This run uses the IHP SG13G2 PDK with a modified .lib file. The gates' delay, capacitance and power values were changed, so the results differ from those of the original IHP SG13G2. The other PDK files (.lef, .gds, wire RC) are unchanged.

==> src/rtl/cache_pkg.sv <==
// Shared definitions for the direct-mapped cache controller:
// default geometry and the FSM state encoding.
package cache_pkg;

   localparam int ADDR_W_DEF  = 16;
   localparam int DATA_W_DEF  = 8;
   localparam int INDEX_W_DEF = 7;
   localparam int CNT_W_DEF   = 16;

   localparam int ST_W = 3;

   localparam logic [ST_W-1:0] ST_IDLE   = 3'd0;
   localparam logic [ST_W-1:0] ST_LOOKUP = 3'd1;
   localparam logic [ST_W-1:0] ST_MEM_RD = 3'd2;
   localparam logic [ST_W-1:0] ST_MEM_WR = 3'd3;
   localparam logic [ST_W-1:0] ST_RESP   = 3'd4;
   localparam logic [ST_W-1:0] ST_FLUSH  = 3'd5;

endpackage

==> src/rtl/cache_line_store.sv <==
// Data and tag storage for the cache lines. One asynchronous read port,
// one synchronous write port, no reset: line validity is tracked by the
// controller, so stale contents here are harmless.
module cache_line_store
   import cache_pkg::*;
#(
   parameter int DATA_W  = DATA_W_DEF,
   parameter int INDEX_W = INDEX_W_DEF,
   parameter int TAG_W   = ADDR_W_DEF - INDEX_W_DEF
)(
   input  logic               clk_1,
   input  logic [INDEX_W-1:0] i_rd_idx,
   output logic [DATA_W-1:0]  o_rd_data,
   output logic [TAG_W-1:0]   o_rd_tag,
   input  logic               i_we,
   input  logic [INDEX_W-1:0] i_wr_idx,
   input  logic [DATA_W-1:0]  i_wr_data,
   input  logic [TAG_W-1:0]   i_wr_tag
);

   localparam int LINES = 2 ** INDEX_W;

   logic [DATA_W-1:0] r_data [LINES];
   logic [TAG_W-1:0]  r_tag  [LINES];

   assign o_rd_data = r_data[i_rd_idx];
   assign o_rd_tag  = r_tag[i_rd_idx];

   // Line fill / write-allocate update.
   always_ff @(posedge clk_1) begin
      if (i_we) begin
         r_data[i_wr_idx] <= i_wr_data;
         r_tag[i_wr_idx]  <= i_wr_tag;
      end
   end

endmodule

==> src/rtl/cache_ctrl.sv <==
// Direct-mapped, write-through, write-allocate cache controller.
//
// state     | meaning
// ----------+---------------------------------------------------------
// IDLE      | waiting for flush or cpu_req; latches the request
// LOOKUP    | compare tag/valid, register hit, pick next step
// MEM_RD    | read miss: fetch line from backing memory until mem_ack
// MEM_WR    | write: write through to backing memory until mem_ack
// RESP      | one-cycle cpu_ready pulse, update statistics
// FLUSH     | clear all valid bits, back to IDLE
module cache_ctrl
   import cache_pkg::*;
#(
   parameter int ADDR_W  = ADDR_W_DEF,
   parameter int DATA_W  = DATA_W_DEF,
   parameter int INDEX_W = INDEX_W_DEF,
   parameter int CNT_W   = CNT_W_DEF
)(
   input  logic              clk_1,
   input  logic              rst,
   input  logic              cpu_req,
   input  logic              cpu_we,
   input  logic [ADDR_W-1:0] cpu_addr,
   input  logic [DATA_W-1:0] cpu_wdata,
   output logic [DATA_W-1:0] cpu_rdata,
   output logic              cpu_ready,
   output logic              cpu_hit,
   output logic              busy,
   input  logic              flush,
   output logic              mem_req,
   output logic              mem_we,
   output logic [ADDR_W-1:0] mem_addr,
   output logic [DATA_W-1:0] mem_wdata,
   input  logic [DATA_W-1:0] mem_rdata,
   input  logic              mem_ack,
   output logic [CNT_W-1:0]  hit_cnt,
   output logic [CNT_W-1:0]  miss_cnt
);

   localparam int TAG_W = ADDR_W - INDEX_W;
   localparam int LINES = 2 ** INDEX_W;

   logic [ST_W-1:0]   r_state;
   logic [LINES-1:0]  r_valid;
   logic              r_we;
   logic [ADDR_W-1:0] r_addr;
   logic [DATA_W-1:0] r_wdata;
   logic [DATA_W-1:0] r_rdata;
   logic              r_hit;
   logic [CNT_W-1:0]  r_hit_cnt;
   logic [CNT_W-1:0]  r_miss_cnt;

   logic [INDEX_W-1:0] w_idx;
   logic [TAG_W-1:0]   w_tag;
   logic [DATA_W-1:0]  w_rd_data;
   logic [TAG_W-1:0]   w_rd_tag;
   logic               w_lookup_hit;
   logic               w_st_we;
   logic [DATA_W-1:0]  w_st_data;

   assign w_idx        = r_addr[INDEX_W-1:0];
   assign w_tag        = r_addr[ADDR_W-1:INDEX_W];
   assign w_lookup_hit = r_valid[w_idx] && (w_rd_tag == w_tag);

   // The store is only written on the acknowledged edge, so a reset that
   // lands before mem_ack leaves the line untouched.
   assign w_st_we   = mem_ack && ((r_state == ST_MEM_RD) || (r_state == ST_MEM_WR));
   assign w_st_data = (r_state == ST_MEM_RD) ? mem_rdata : r_wdata;

   cache_line_store #(
      .DATA_W  (DATA_W),
      .INDEX_W (INDEX_W),
      .TAG_W   (TAG_W)
   ) u_store (
      .clk_1     (clk_1),
      .i_rd_idx  (w_idx),
      .o_rd_data (w_rd_data),
      .o_rd_tag  (w_rd_tag),
      .i_we      (w_st_we),
      .i_wr_idx  (w_idx),
      .i_wr_data (w_st_data),
      .i_wr_tag  (w_tag)
   );

   // Handshake outputs come from state alone; no CPU-side input reaches them.
   assign cpu_ready = (r_state == ST_RESP);
   assign busy      = (r_state != ST_IDLE);
   assign mem_req   = (r_state == ST_MEM_RD) || (r_state == ST_MEM_WR);
   assign mem_we    = (r_state == ST_MEM_WR);
   assign mem_addr  = r_addr;
   assign mem_wdata = r_wdata;
   assign cpu_rdata = r_rdata;
   assign cpu_hit   = r_hit;
   assign hit_cnt   = r_hit_cnt;
   assign miss_cnt  = r_miss_cnt;

   // Controller FSM, request latch, valid bits and read-data register.
   always_ff @(posedge clk_1 or negedge rst) begin
      if (!rst) begin
         r_state <= ST_IDLE;
         r_valid <= '0;
         r_we    <= 1'b0;
         r_addr  <= '0;
         r_wdata <= '0;
         r_rdata <= '0;
         r_hit   <= 1'b0;
      end else begin
         case (r_state)
            ST_IDLE: begin
               if (flush) begin
                  r_state <= ST_FLUSH;
               end else if (cpu_req) begin
                  r_we    <= cpu_we;
                  r_addr  <= cpu_addr;
                  r_wdata <= cpu_wdata;
                  r_state <= ST_LOOKUP;
               end
            end
            ST_LOOKUP: begin
               r_hit <= w_lookup_hit;
               if (r_we) begin
                  r_state <= ST_MEM_WR;
               end else if (w_lookup_hit) begin
                  r_rdata <= w_rd_data;
                  r_state <= ST_RESP;
               end else begin
                  r_state <= ST_MEM_RD;
               end
            end
            ST_MEM_RD: begin
               if (mem_ack) begin
                  r_valid[w_idx] <= 1'b1;
                  r_rdata        <= mem_rdata;
                  r_state        <= ST_RESP;
               end
            end
            ST_MEM_WR: begin
               if (mem_ack) begin
                  r_valid[w_idx] <= 1'b1;
                  r_state        <= ST_RESP;
               end
            end
            ST_RESP: begin
               r_state <= ST_IDLE;
            end
            ST_FLUSH: begin
               r_valid <= '0;
               r_state <= ST_IDLE;
            end
            default: begin
               r_state <= ST_IDLE;
            end
         endcase
      end
   end

   // Saturating hit/miss statistics, bumped once per completed access.
   always_ff @(posedge clk_1 or negedge rst) begin
      if (!rst) begin
         r_hit_cnt  <= '0;
         r_miss_cnt <= '0;
      end else if (r_state == ST_RESP) begin
         if (r_hit) begin
            if (r_hit_cnt != {CNT_W{1'b1}}) r_hit_cnt <= r_hit_cnt + CNT_W'(1);
         end else begin
            if (r_miss_cnt != {CNT_W{1'b1}}) r_miss_cnt <= r_miss_cnt + CNT_W'(1);
         end
      end
   end

endmodule
==> config.mk <==
export PLATFORM = ihp-sg13g2
export DESIGN_NAME = cache_ctrl
export DESIGN_NICKNAME = d
export VERILOG_FILES = /design/src/rtl/cache_pkg.sv /design/src/rtl/cache_line_store.sv /design/src/rtl/cache_ctrl.sv
export SDC_FILE = /design/constraint.sdc
export NUM_CORES = 2
export LEC_CHECK = 0
export BUFFER_PORTS_ARGS = -buffer_cell sg13g2_buf_2
export CAP_MARGIN = 20
export CORE_MARGIN = 20
export CORE_UTILIZATION = 62
export DETAILED_ROUTE_END_ITERATION = 8
export LIB_FILES = /design/modified/sg13g2_stdcell_typ_1p20V_25C.lib
export PLACE_DENSITY_LB_ADDON = 0.08
export SYNTH_ARGS = -nofsm -noshare
export SYNTH_HDL_FRONTEND = slang
export SYNTH_SLANG_ARGS = --single-unit
==> constraint.sdc <==
create_clock -name clk_1 -period 3.9 [get_ports clk_1]
set_input_delay 0.78 -clock clk_1 [delete_from_list [all_inputs] [get_ports clk_1]]
set_output_delay 0.78 -clock clk_1 [all_outputs]
set_load 0.02 [all_outputs]
==> ihp-sg13g2_excerpts/config.mk <==
# From ihp-sg13g2/config.mk (excerpt)
# The design's config.mk overrides what is set with ?=.
export DONT_USE_CELLS += \
sg13g2_lgcp_1 \
sg13g2_sighold \
sg13g2_slgcp_1 \
sg13g2_dfrbp_2
export IO_PLACER_V ?= Metal2
export IO_PLACER_H ?= Metal3
export MIN_ROUTING_LAYER    ?= Metal2
export MAX_ROUTING_LAYER    ?= Metal5
==> ihp-sg13g2_excerpts/tech.lef <==
# From ihp-sg13g2/lef/sg13g2_tech.lef (excerpt)
LAYER Metal1
  TYPE ROUTING ;
  DIRECTION HORIZONTAL ;
  PITCH 0.42 ;
  WIDTH 0.16 ;
END Metal1
LAYER Metal2
  TYPE ROUTING ;
  DIRECTION VERTICAL ;
  PITCH 0.48 ;
  WIDTH 0.20 ;
END Metal2
LAYER Metal3
  TYPE ROUTING ;
  DIRECTION HORIZONTAL ;
  PITCH 0.42 ;
  WIDTH 0.20 ;
END Metal3
LAYER Metal4
  TYPE ROUTING ;
  DIRECTION VERTICAL ;
  PITCH 0.48 ;
  WIDTH 0.20 ;
END Metal4
LAYER Metal5
  TYPE ROUTING ;
  DIRECTION HORIZONTAL ;
  PITCH 0.42 ;
  WIDTH 0.20 ;
END Metal5
# From ihp-sg13g2/lef/sg13g2_stdcell.lef (excerpt)
SITE CoreSite
  CLASS CORE ;
  SIZE 0.48 BY 3.78 ;
END CoreSite
==> ihp-sg13g2_excerpts/setRC.tcl <==
# From ihp-sg13g2/setRC.tcl (excerpt)
# Resistance in kohm and capacitance in pF, per um of wire. Final timing uses extracted values instead.
set_layer_rc -layer Metal2 -resistance 2.53519E-03 -capacitance 1.69121E-04
set_layer_rc -layer Metal3 -resistance 1.54329E-03 -capacitance 1.82832E-04
set_layer_rc -layer Metal4 -resistance 6.31424E-04 -capacitance 1.66454E-04
set_layer_rc -layer Metal5 -resistance 6.84051E-04 -capacitance 8.57431E-05
set_wire_rc -signal -resistance 2.07259E-03 -capacitance 1.73072E-04
set_wire_rc -clock -resistance 2.48603E-03 -capacitance 1.44812E-04
==> ihp-sg13g2_excerpts/modified/cells.lib <==
/* modified .lib (not the original values) */
/* An excerpt, not the whole library; the values are the modified ones that the flow read. Cells:
   for some kinds of gate, the type with the most instances after synthesis. It also covers part of
   the worst setup path after synthesis. Some of that path's arcs have their delay table, with only
   the index points near the path's slews and loads. Of an arc's conditions, only those that set its
   delay on the path are kept. The other tables are samples, cut to their first index points.
   Everything else is left out. */
/* /design/modified/sg13g2_stdcell_typ_1p20V_25C.lib (modified) */
library (sg13g2_stdcell_typ_1p20V_25C) {
  delay_model : table_lookup;
  capacitive_load_unit (1,pf);
  leakage_power_unit : "1pW";
  time_unit : "1ns";
  voltage_unit : "1V";
  nom_voltage : 1.2;
  power_lut_template (POWER_7x7ds1) {
    variable_1 : input_transition_time;
    variable_2 : total_output_net_capacitance;
  }
  lu_table_template (TIMING_DELAY_7x7ds1) {
    variable_1 : input_net_transition;
    variable_2 : total_output_net_capacitance;
  }
  power_lut_template (passive_POWER_7x1ds1) {
    variable_1 : input_transition_time;
  }
  cell (sg13g2_a21oi_1) {
    area : 9.072;
    cell_leakage_power : 82.4234;
    pin (Y) {
      direction : "output";
      function : "!((A1*A2)+B1)";
      internal_power () {
        related_pin : "B1";
        rise_power (POWER_7x7ds1) {
          index_1 ("0.0186, 0.0966");
          index_2 ("0.001, 0.0234, 0.039");
          values ( \
            "0.00330717, 0.00396702, 0.00390615", \
            "0.00321951, 0.00360002, 0.00367084" \
          );
        }
      }
    }
    pin (A1) {
      direction : "input";
      capacitance : 0.00298378;
    }
    pin (A2) {
      direction : "input";
      capacitance : 0.003019;
    }
    pin (B1) {
      direction : "input";
      capacitance : 0.00284951;
    }
  }
  cell (sg13g2_a221oi_1) {
    area : 14.5152;
    pin (Y) {
      direction : "output";
      function : "!((A1*A2)+(B1*B2)+C1)";
      timing () {
        related_pin : "B1";
        timing_sense : negative_unate;
        timing_type : combinational;
        when : "(A1 * !A2 * B2 * !C1)";
        cell_rise (TIMING_DELAY_7x7ds1) {
          index_1 ("0.0186, 0.0966");
          index_2 ("0.001, 0.0234");
          values ( \
            "0.101162, 0.314006", \
            "0.129431, 0.345507" \
          );
        }
      }
    }
    pin (A1) {
      direction : "input";
      capacitance : 0.00293688;
    }
    pin (A2) {
      direction : "input";
      capacitance : 0.00297245;
    }
    pin (B1) {
      direction : "input";
      capacitance : 0.00289528;
    }
    pin (B2) {
      direction : "input";
      capacitance : 0.00299038;
    }
    pin (C1) {
      direction : "input";
      capacitance : 0.00282734;
    }
  }
  cell (sg13g2_and2_1) {
    area : 9.072;
    cell_leakage_power : 129.353;
    pin (X) {
      direction : "output";
      function : "(A*B)";
    }
    pin (A) {
      direction : "input";
      capacitance : 0.00233916;
    }
    pin (B) {
      direction : "input";
      capacitance : 0.00233323;
    }
  }
  cell (sg13g2_and4_2) {
    area : 16.3296;
    pin (X) {
      direction : "output";
      function : "(A*B*C*D)";
      timing () {
        related_pin : "C";
        timing_sense : positive_unate;
        timing_type : combinational;
        cell_rise (TIMING_DELAY_7x7ds1) {
          index_1 ("0.0966, 0.174, 0.3294");
          index_2 ("0.001, 0.0468");
          values ( \
            "0.204689, 0.310091", \
            "0.229523, 0.336144", \
            "0.270012, 0.38004" \
          );
        }
      }
    }
    pin (A) {
      direction : "input";
      capacitance : 0.00218378;
    }
    pin (B) {
      direction : "input";
      capacitance : 0.00229317;
    }
    pin (C) {
      direction : "input";
      capacitance : 0.00229116;
    }
    pin (D) {
      direction : "input";
      capacitance : 0.00229733;
    }
  }
  cell (sg13g2_buf_16) {
    area : 45.36;
    pin (X) {
      direction : "output";
      function : "A";
      timing () {
        related_pin : "A";
        timing_sense : positive_unate;
        timing_type : combinational;
        cell_rise (TIMING_DELAY_7x7ds1) {
          index_1 ("0.0186, 0.0966, 0.174, 0.3294");
          index_2 ("0.001, 0.3744, 0.624");
          values ( \
            "0.0945886, 0.219602, 0.294065", \
            "0.158201, 0.285231, 0.359537", \
            "0.199464, 0.329902, 0.403878", \
            "0.259469, 0.397101, 0.470482" \
          );
        }
      }
    }
    pin (A) {
      direction : "input";
      capacitance : 0.0179024;
    }
  }
  cell (sg13g2_buf_2) {
    area : 9.072;
    cell_leakage_power : 87.1416;
    pin (X) {
      direction : "output";
      function : "A";
    }
    pin (A) {
      direction : "input";
      capacitance : 0.00275022;
    }
  }
  cell (sg13g2_dfrbpq_1) {
    area : 48.9888;
    cell_leakage_power : 265.468;
    pin (Q) {
      direction : "output";
      function : "IQ";
      timing () {
        related_pin : "CLK";
        timing_sense : non_unate;
        timing_type : rising_edge;
        cell_rise (TIMING_DELAY_7x7ds1) {
          index_1 ("0.0186, 0.0966");
          index_2 ("0.0234, 0.039");
          values ( \
            "0.301316, 0.360226", \
            "0.353195, 0.412262" \
          );
        }
      }
    }
    pin (CLK) {
      direction : "input";
      capacitance : 0.00299125;
      internal_power () {
        rise_power (passive_POWER_7x1ds1) {
          index_1 ("0.0186, 0.0966, 0.174");
          values ( \
            "0.0163493, 0.0157775, 0.0158166" \
          );
        }
      }
    }
    pin (D) {
      direction : "input";
      capacitance : 0.00153319;
    }
    pin (RESET_B) {
      direction : "input";
      capacitance : 0.00549359;
    }
    ff (IQ,IQN) {
      clear : "RESET_B'";
      clocked_on : "CLK";
      next_state : "D";
    }
  }
  cell (sg13g2_inv_1) {
    area : 5.4432;
    cell_leakage_power : 28.3514;
    pin (Y) {
      direction : "output";
      function : "!(A)";
      timing () {
        related_pin : "A";
        timing_sense : negative_unate;
        timing_type : combinational;
        cell_rise (TIMING_DELAY_7x7ds1) {
          index_1 ("0.0186, 0.0966, 0.174");
          index_2 ("0.001, 0.0234, 0.039");
          values ( \
            "0.0324922, 0.134137, 0.202456", \
            "0.0629368, 0.201259, 0.2723", \
            "0.0781457, 0.254427, 0.333754" \
          );
        }
      }
    }
    pin (A) {
      direction : "input";
      capacitance : 0.00312552;
    }
  }
  cell (sg13g2_mux2_1) {
    area : 18.144;
    cell_leakage_power : 201.998;
    pin (X) {
      direction : "output";
      function : "(!S*A0)+(S*A1)";
      timing () {
        related_pin : "S";
        timing_sense : negative_unate;
        timing_type : combinational;
        when : "(A0 * !A1)";
        cell_fall (TIMING_DELAY_7x7ds1) {
          index_1 ("0.0186, 0.0966, 0.174");
          index_2 ("0.001, 0.0234");
          values ( \
            "0.248107, 0.366384", \
            "0.307866, 0.426015", \
            "0.345946, 0.463884" \
          );
        }
      }
      internal_power () {
        related_pin : "S";
        rise_power (POWER_7x7ds1) {
          index_1 ("0.0186, 0.0966, 0.174");
          index_2 ("0.001, 0.0234, 0.039");
          values ( \
            "0.00762449, 0.00794419, 0.00796729", \
            "0.00754776, 0.00785125, 0.00790031", \
            "0.00752155, 0.00776557, 0.00781732" \
          );
        }
      }
    }
    pin (A0) {
      direction : "input";
      capacitance : 0.00225225;
    }
    pin (A1) {
      direction : "input";
      capacitance : 0.00233653;
    }
    pin (S) {
      direction : "input";
      capacitance : 0.00409075;
    }
  }
  cell (sg13g2_nand2_1) {
    area : 7.2576;
    cell_leakage_power : 55.247;
    pin (Y) {
      direction : "output";
      function : "!(A*B)";
    }
    pin (A) {
      direction : "input";
      capacitance : 0.00239532;
    }
    pin (B) {
      direction : "input";
      capacitance : 0.00247184;
    }
  }
  cell (sg13g2_nand3b_1) {
    area : 12.7008;
    pin (Y) {
      direction : "output";
      function : "!(!A_N*B*C)";
      timing () {
        related_pin : "A_N";
        timing_sense : positive_unate;
        timing_type : combinational;
        cell_rise (TIMING_DELAY_7x7ds1) {
          index_1 ("0.0966, 0.174, 0.3294");
          index_2 ("0.001, 0.0234");
          values ( \
            "0.130754, 0.227287", \
            "0.162183, 0.25937", \
            "0.206913, 0.306424" \
          );
        }
      }
    }
    pin (A_N) {
      direction : "input";
      capacitance : 0.00184472;
    }
    pin (B) {
      direction : "input";
      capacitance : 0.00246766;
    }
    pin (C) {
      direction : "input";
      capacitance : 0.00248157;
    }
  }
  cell (sg13g2_nor2_1) {
    area : 7.2576;
    cell_leakage_power : 51.4126;
    pin (Y) {
      direction : "output";
      function : "!(A+B)";
    }
    pin (A) {
      direction : "input";
      capacitance : 0.00246295;
    }
    pin (B) {
      direction : "input";
      capacitance : 0.00236444;
    }
  }
  cell (sg13g2_nor4_2) {
    area : 21.7728;
    pin (Y) {
      direction : "output";
      function : "!(A+B+C+D)";
      timing () {
        related_pin : "B";
        timing_sense : negative_unate;
        timing_type : combinational;
        cell_rise (TIMING_DELAY_7x7ds1) {
          index_1 ("0.0186, 0.0966, 0.174");
          index_2 ("0.001, 0.0468");
          values ( \
            "0.123426, 0.442202", \
            "0.152856, 0.473173", \
            "0.172009, 0.497805" \
          );
        }
      }
    }
    pin (A) {
      direction : "input";
      capacitance : 0.00466469;
    }
    pin (B) {
      direction : "input";
      capacitance : 0.0046309;
    }
    pin (C) {
      direction : "input";
      capacitance : 0.00459437;
    }
    pin (D) {
      direction : "input";
      capacitance : 0.00448252;
    }
  }
  cell (sg13g2_o21ai_1) {
    area : 9.072;
    cell_leakage_power : 88.648;
    pin (Y) {
      direction : "output";
      function : "!((A1+A2)*B1)";
      timing () {
        related_pin : "A2";
        timing_sense : negative_unate;
        timing_type : combinational;
        cell_fall (TIMING_DELAY_7x7ds1) {
          index_1 ("0.0186, 0.0966");
          index_2 ("0.001, 0.0234");
          values ( \
            "0.0522988, 0.177785", \
            "0.0832122, 0.224426" \
          );
        }
      }
    }
    pin (A1) {
      direction : "input";
      capacitance : 0.00370871;
    }
    pin (A2) {
      direction : "input";
      capacitance : 0.00367466;
    }
    pin (B1) {
      direction : "input";
      capacitance : 0.00353059;
    }
  }
  cell (sg13g2_or2_1) {
    area : 9.072;
    cell_leakage_power : 75.8307;
    pin (X) {
      direction : "output";
      function : "(A+B)";
    }
    pin (A) {
      direction : "input";
      capacitance : 0.00202437;
    }
    pin (B) {
      direction : "input";
      capacitance : 0.00188364;
    }
  }
  cell (sg13g2_or2_2) {
    area : 10.8864;
    pin (X) {
      direction : "output";
      function : "(A+B)";
      timing () {
        related_pin : "A";
        timing_sense : positive_unate;
        timing_type : combinational;
        cell_rise (TIMING_DELAY_7x7ds1) {
          index_1 ("0.0186, 0.0966");
          index_2 ("0.001, 0.0468");
          values ( \
            "0.0732351, 0.152006", \
            "0.118934, 0.19855" \
          );
        }
      }
    }
    pin (A) {
      direction : "input";
      capacitance : 0.00201399;
    }
    pin (B) {
      direction : "input";
      capacitance : 0.00187258;
    }
  }
  cell (sg13g2_tiehi) {
    area : 7.2576;
    cell_leakage_power : 54.0015;
    pin (L_HI) {
      direction : "output";
      function : "1";
    }
  }
  cell (sg13g2_xnor2_1) {
    area : 14.5152;
    cell_leakage_power : 120.756;
    pin (Y) {
      direction : "output";
      function : "!(A^B)";
    }
    pin (A) {
      direction : "input";
      capacitance : 0.00567801;
    }
    pin (B) {
      direction : "input";
      capacitance : 0.00513919;
    }
  }
  cell (sg13g2_xor2_1) {
    area : 14.5152;
    pin (X) {
      direction : "output";
      function : "(A^B)";
      timing () {
        related_pin : "B";
        timing_sense : positive_unate;
        timing_type : combinational;
        when : "!A";
        cell_fall (TIMING_DELAY_7x7ds1) {
          index_1 ("0.0966, 0.174");
          index_2 ("0.001, 0.0234");
          values ( \
            "0.141344, 0.219913", \
            "0.168126, 0.248671" \
          );
        }
      }
    }
    pin (A) {
      direction : "input";
      capacitance : 0.00580272;
    }
    pin (B) {
      direction : "input";
      capacitance : 0.00518697;
    }
  }
}
The following results are with the modified .lib, not the original.
Cells and area after synthesis, for the excerpt's cell types
{"cell": "dfrbpq_1", "n": 2373, "total_area_um2": 116250.4}
{"cell": "mux2_1", "n": 1501, "total_area_um2": 27234.1}
{"cell": "nor2_1", "n": 1029, "total_area_um2": 7468.1}
{"cell": "a21oi_1", "n": 857, "total_area_um2": 7774.7}
{"cell": "o21ai_1", "n": 518, "total_area_um2": 4699.3}
{"cell": "nand2_1", "n": 486, "total_area_um2": 3527.2}
{"cell": "buf_2", "n": 419, "total_area_um2": 3801.2}
{"cell": "a221oi_1", "n": 164, "total_area_um2": 2380.5}
{"cell": "inv_1", "n": 71, "total_area_um2": 386.5}
{"cell": "and2_1", "n": 57, "total_area_um2": 517.1}
{"cell": "nand3b_1", "n": 24, "total_area_um2": 304.8}
{"cell": "xnor2_1", "n": 23, "total_area_um2": 333.8}
{"cell": "buf_16", "n": 13, "total_area_um2": 589.7}
{"cell": "xor2_1", "n": 13, "total_area_um2": 188.7}
{"cell": "or2_1", "n": 9, "total_area_um2": 81.6}
{"cell": "nor4_2", "n": 3, "total_area_um2": 65.3}
{"cell": "and4_2", "n": 1, "total_area_um2": 16.3}
{"cell": "or2_2", "n": 1, "total_area_um2": 10.9}
{"cell": "tiehi", "n": 1, "total_area_um2": 7.3}
{"cell": "types not in the excerpt (21)", "n": 1800, "total_area_um2": 22962.1}
{"cell": "all cells", "n": 9363, "total_area_um2": 198599.7}

Worst setup path after synthesis, arc by arc
Ideal clock, no wire load.
{"block": "synth_launch", "path_type": "register to register", "launch_clock_arrival_ns": 0.0000}
{"cell": "dfrbpq_1", "arc": "CLK->Q", "edge_in_out": "rise->rise", "input_slew_ns": 0.0000, "load_pF": 0.0382, "cell_delay_ns": 0.3448, "out_arrival_ns": 0.3448}
{"cell": "buf_16", "arc": "A->X", "edge_in_out": "rise->rise", "input_slew_ns": 0.2208, "load_pF": 0.0571, "cell_delay_ns": 0.2375, "out_arrival_ns": 0.5823}
{"cell": "buf_16", "arc": "A->X", "edge_in_out": "rise->rise", "input_slew_ns": 0.0628, "load_pF": 0.0825, "cell_delay_ns": 0.1582, "out_arrival_ns": 0.7404}
{"cell": "buf_16", "arc": "A->X", "edge_in_out": "rise->rise", "input_slew_ns": 0.0609, "load_pF": 0.0525, "cell_delay_ns": 0.1465, "out_arrival_ns": 0.8869}
{"cell": "mux2_1", "arc": "S->X", "edge_in_out": "rise->fall", "input_slew_ns": 0.0486, "load_pF": 0.0029, "cell_delay_ns": 0.2812, "out_arrival_ns": 1.1681}
{"cell": "a221oi_1", "arc": "B1->Y", "edge_in_out": "fall->rise", "input_slew_ns": 0.0631, "load_pF": 0.0019, "cell_delay_ns": 0.1256, "out_arrival_ns": 1.2937}
{"cell": "nand3b_1", "arc": "A_N->Y", "edge_in_out": "rise->rise", "input_slew_ns": 0.1007, "load_pF": 0.0026, "cell_delay_ns": 0.1392, "out_arrival_ns": 1.4329}
{"cell": "nand4_1", "arc": "B->Y", "edge_in_out": "rise->fall", "input_slew_ns": 0.0563, "load_pF": 0.0046, "cell_delay_ns": 0.1675, "out_arrival_ns": 1.6004}
{"cell": "nor4_2", "arc": "B->Y", "edge_in_out": "fall->rise", "input_slew_ns": 0.1365, "load_pF": 0.0026, "cell_delay_ns": 0.1739, "out_arrival_ns": 1.7743}
{"cell": "nand4_1", "arc": "B->Y", "edge_in_out": "rise->fall", "input_slew_ns": 0.1062, "load_pF": 0.0051, "cell_delay_ns": 0.1974, "out_arrival_ns": 1.9717}
{"cell": "xor2_1", "arc": "B->X", "edge_in_out": "fall->fall", "input_slew_ns": 0.1516, "load_pF": 0.0046, "cell_delay_ns": 0.1734, "out_arrival_ns": 2.1451}
{"cell": "nor4_2", "arc": "B->Y", "edge_in_out": "fall->rise", "input_slew_ns": 0.0888, "load_pF": 0.0101, "cell_delay_ns": 0.2135, "out_arrival_ns": 2.3586}
{"cell": "and4_2", "arc": "C->X", "edge_in_out": "rise->rise", "input_slew_ns": 0.1744, "load_pF": 0.0182, "cell_delay_ns": 0.2697, "out_arrival_ns": 2.6283}
{"cell": "buf_16", "arc": "A->X", "edge_in_out": "rise->rise", "input_slew_ns": 0.0772, "load_pF": 0.0265, "cell_delay_ns": 0.1510, "out_arrival_ns": 2.7793}
{"cell": "or2_2", "arc": "A->X", "edge_in_out": "rise->rise", "input_slew_ns": 0.0394, "load_pF": 0.0182, "cell_delay_ns": 0.1151, "out_arrival_ns": 2.8944}
{"cell": "buf_16", "arc": "A->X", "edge_in_out": "rise->rise", "input_slew_ns": 0.0580, "load_pF": 0.0310, "cell_delay_ns": 0.1368, "out_arrival_ns": 3.0313}
{"cell": "o21ai_1", "arc": "A2->Y", "edge_in_out": "rise->fall", "input_slew_ns": 0.0398, "load_pF": 0.0015, "cell_delay_ns": 0.0638, "out_arrival_ns": 3.0951}
{"block": "synth_path_end", "arrival_ns": 3.0951, "required_ns": 3.7264, "setup_slack_ns": 0.6313}

The following results are with the modified .lib, not the original.
==> results.sh <==
export IMPL_outcome="complete, but fails checks"
export IMPL_violations="fanout limit, setup timing"
export IMPL_worstMarginPinSlew_ps=1120
export IMPL_clkPwrFrac_pct=23.9
export IMPL_initial_core_util_pct=62.4
export IMPL_p_comb_share_pct=22.1
export IMPL_gp_congestion=0.595
export IMPL_end_kind="register"
export IMPL_drt_wl_total_mm=558
export IMPL_cp_top_family="simple AND/OR/NAND/NOR gates"
export IMPL_setup_ws_ps=-731
export IMPL_route_metal4_wl_mm=48.0
export IMPL_min_path_type="in2reg"
export IMPL_drive_above_1_share_pct=13.2
export IMPL_drv_fanout=2
export IMPL_ctsHtreeMaxLevel=6
export IMPL_whs_endpoint="mem_addr[8]"
export IMPL_detail_route_iter0_violations=7623
export IMPL_grt_pass1_wl_mm=778
export IMPL_hold_viol=0
export IMPL_die_area_sq_um=367000
export IMPL_nNetsFinal=13200
export IMPL_finalPower_mw=110
export IMPL_yosysSeqAreaShare_pct=58.5
export IMPL_clk_pin_slew_ps=50
export IMPL_start_kind="register"
export IMPL_synth_seq_cells=2373
export IMPL_portBuffers=106
export IMPL_path_class="reg2reg"
export IMPL_p_sw_mw=23.8
export IMPL_yosys_warnings=1
export IMPL_path_buf_inv=4
export IMPL_grt_ovfl_total=0
export IMPL_crit_chain="buf_16, buf_2, nor2b_2, buf_8, buf_16, a22oi_1, o21ai_1, o21ai_1, nand3_1, nor4_2, nor4_2, and4_2, or2_2, o21ai_1"
export IMPL_track_usage_pct=18.9
export IMPL_wl_per_cell_microns=42.2
export IMPL_max_stage_delay_ps=930
export IMPL_grt_max_degree=17
export IMPL_wl_metal3_mm=249
export IMPL_path_max_fanout=8
export IMPL_slew_headroom_pct=55.3
export IMPL_firstDrtPassIters=8
export IMPL_sw_frac_of_total_pct=21.6
export IMPL_skew_ps=23.0
export IMPL_hold_buffers=0
export IMPL_cts_root_buf="buf_16"
export IMPL_metal3_usage_pct=30.7
export IMPL_cts_max_path_buffers=4
export IMPL_die_h_microns=606
export IMPL_routed_via_count=88500
export IMPL_cts_sinks=2373
export IMPL_top_usage_layer="Metal2"
export IMPL_cts_tree="built"
export IMPL_drc=0
export IMPL_reg2reg_slack_ps=-730
export IMPL_min_path_cells=2
export IMPL_crit_slowest_cell="nand3_1"
export IMPL_max_cap_violations=0
export IMPL_worstReg2RegEnd="cpu_rdata[6]"
export IMPL_peakVddDrop_mv=13.5
export IMPL_cp_required_ps=4580
export IMPL_synth_avg_cell_area_sq_um=21.2
export IMPL_dp_hpwl_mm=432
export IMPL_antenna_found_initial=7
export IMPL_synth_cell_type_count=40
export IMPL_cpMostUsedCell="o21ai_1"
export IMPL_p_int_mw=86.5
export IMPL_rsz0062_at_grt="yes"
export IMPL_numCtsBuffers=378
export IMPL_syn_area_sq_um=199000
export IMPL_wl_metal2_mm=255
export IMPL_utilization_pct=78.4
export IMPL_powerDensity_nw_per_um2=442
export IMPL_fmax_mhz=216
export IMPL_n_tap_cell=0
export IMPL_gr_usage_metal2_pct=42.8
export IMPL_use_metal4_pct=2.61
export IMPL_seq_power_share_pct=54.0
export IMPL_r2r_cells=14
export IMPL_rows=149
export IMPL_finalCriticalPeriod_ps=4630
export IMPL_num_io_pins=107
export IMPL_min_from="cpu_addr[8]"
export IMPL_synth_cells=9363
export IMPL_die_x_microns=606
export IMPL_r2r_start="mem_addr[0]"
export IMPL_leakagePower_nw=4760
export IMPL_setup_viol=15
export IMPL_ant_nets=0
export IMPL_clk_latency_ps=890
export IMPL_via_per_inst=6.70
export IMPL_grt_pass1_vias=86900
export IMPL_syn2layout_area_growth_pct=25.7
export IMPL_hold_ws_ps=225
export IMPL_finalMaxSlewViolations=0
export IMPL_post_route_period_util_pct=119
export IMPL_arrival_ps=5310
export IMPL_core_sq_um=318000
==> layout by cell type, fill, tap and decap left out, drive strengths merged, types with 63 or more instances in the layout <==
cell / n
buf: 2759
dfrbpq: 2373
tiehi: 2176
mux2: 1501
nor2: 1030
a21oi: 857
a22oi: 648
o21ai: 518
nand2: 486
a221oi: 164
nand4: 123
mux4: 103
inv: 73
nand2b: 67
nand3: 63
==> cell families after synthesis <==
| logic type | after synthesis | share of synthesized area (%) |
|---|---|---|
| other cells | 1 | 0.00365 |
| xor+xnor | 36 | 0.263 |
| flops | 2373 | 58.5 |
| simple gates | 1960 | 7.82 |
| mux | 1604 | 15.7 |
| buf+inv | 1159 | 6.39 |
| compound gates | 2230 | 11.3 |
==> sequential cells by signal, indices dropped and copies added, names as in the netlist <==
name            cells
r_we                1
hit_cnt            16
mem_addr           16
r_state             3
u_store.r_data   1024
miss_cnt           16
u_store.r_tag    1152
cpu_hit             1
mem_wdata           8
cpu_rdata           8
r_valid           128
==> worst max path at each step <==
stage | cells after the start | endpoint | startpoint | slack [ps]
2_1_floorplan | 16 | cpu_rdata[2] | mem_addr[0] | 630
3_3_place_gp | 14 | cpu_rdata[2] | mem_addr[2] | -1390
3_5_place_dp | 14 | cpu_rdata[6] | mem_addr[2] | -1390
4_1_cts | 14 | cpu_rdata[6] | mem_addr[2] | -450
5_1_grt | 14 | cpu_rdata[5] | mem_addr[2] | -610
6_report | 14 | cpu_rdata[6] | mem_addr[0] | -730
==> layer usage <==
layer   share of wire, %  vias up
Metal3                45     4671
Metal4               8.6      268
Metal5               1.0        -
Metal1                 -    40900
Metal2                46    42700
==> through the flow <==
stage / worst slack [ps] / setup TNS [ps] / area, sq um / std cells
2_1_floorplan: 631 / 0 / 214000 / 11500
3_3_place_gp: -1390 / -355430 / 230000 / 12800
3_5_place_dp: -1390 / -496140 / 230000 / 12800
4_1_cts: -450 / -61170 / 249000 / 13200
5_1_grt: -610 / -7240 / 250000 / 13200
6_report: -731 / -7300 / 250000 / 13200
==> synth_stat cells <==
library cell / instances / area [sq um]
nand2_1: 486 / 3530
and3_2: 1 / 12.7
o21ai_1: 518 / 4700
nor2_1: 1029 / 7470
or2_1: 9 / 81.6
inv_2: 1 / 7.26
buf_16: 13 / 590
xnor2_1: 23 / 334
nor2_2: 1 / 10.9
or2_2: 1 / 10.9
dfrbpq_1: 2373 / 116000
a21o_1: 43 / 546
nand2b_1: 67 / 608
nor3_1: 14 / 127
or4_1: 4 / 58.1
a221oi_1: 164 / 2380
and4_2: 1 / 16.3
mux4_1: 103 / 3920
nor2b_2: 2 / 25.4
buf_4: 239 / 3470
nand3_1: 63 / 572
and4_1: 8 / 116
a22oi_1: 648 / 7030
xor2_1: 13 / 189
inv_4: 1 / 10.9
buf_8: 87 / 2050
or3_1: 3 / 38.1
buf_2: 419 / 3800
and2_1: 57 / 517
a21oi_1: 857 / 7770
mux2_1: 1501 / 27200
nor4_2: 3 / 65.3
nor4_1: 14 / 152
tiehi: 1 / 7.26
and3_1: 8 / 102
nand4_1: 123 / 1340
inv_1: 71 / 386
nand3b_1: 24 / 305
nor2b_1: 42 / 381
buf_1: 328 / 2380
==> what timing repair did <==
item	CTS	global route
setup buffers	16	22
endpoints found under the hold margin	0	0
pin swaps	39	42
setup endpoints to repair	1954	1223
resized for setup	115	103
==> final cells by class <==
cell class | count | area (sq um)
Tie cell | 2176 | 15800
Timing Repair Buffer | 2357 | 29100
Multi-Input combinational cell | 5830 | 69900
Fill cell | 11800 | 68800
Sequential cell | 2373 | 116000
Inverter | 73 | 415
Clock buffer | 402 | 18200
Antenna cell | 2 | 10.9
==> power by group through the flow <==
stage	combinational [mW]	sequential [mW]	clock (mW)
floorplan	12.1	59.4	0
global placement	22.4	60.1	0
detailed placement	22.8	60.2	0
CTS	23.4	59.5	26.1
global route	25.4	59.8	27.0
finish	24.3	59.6	26.3
Power figures use the tool's default switching activity.
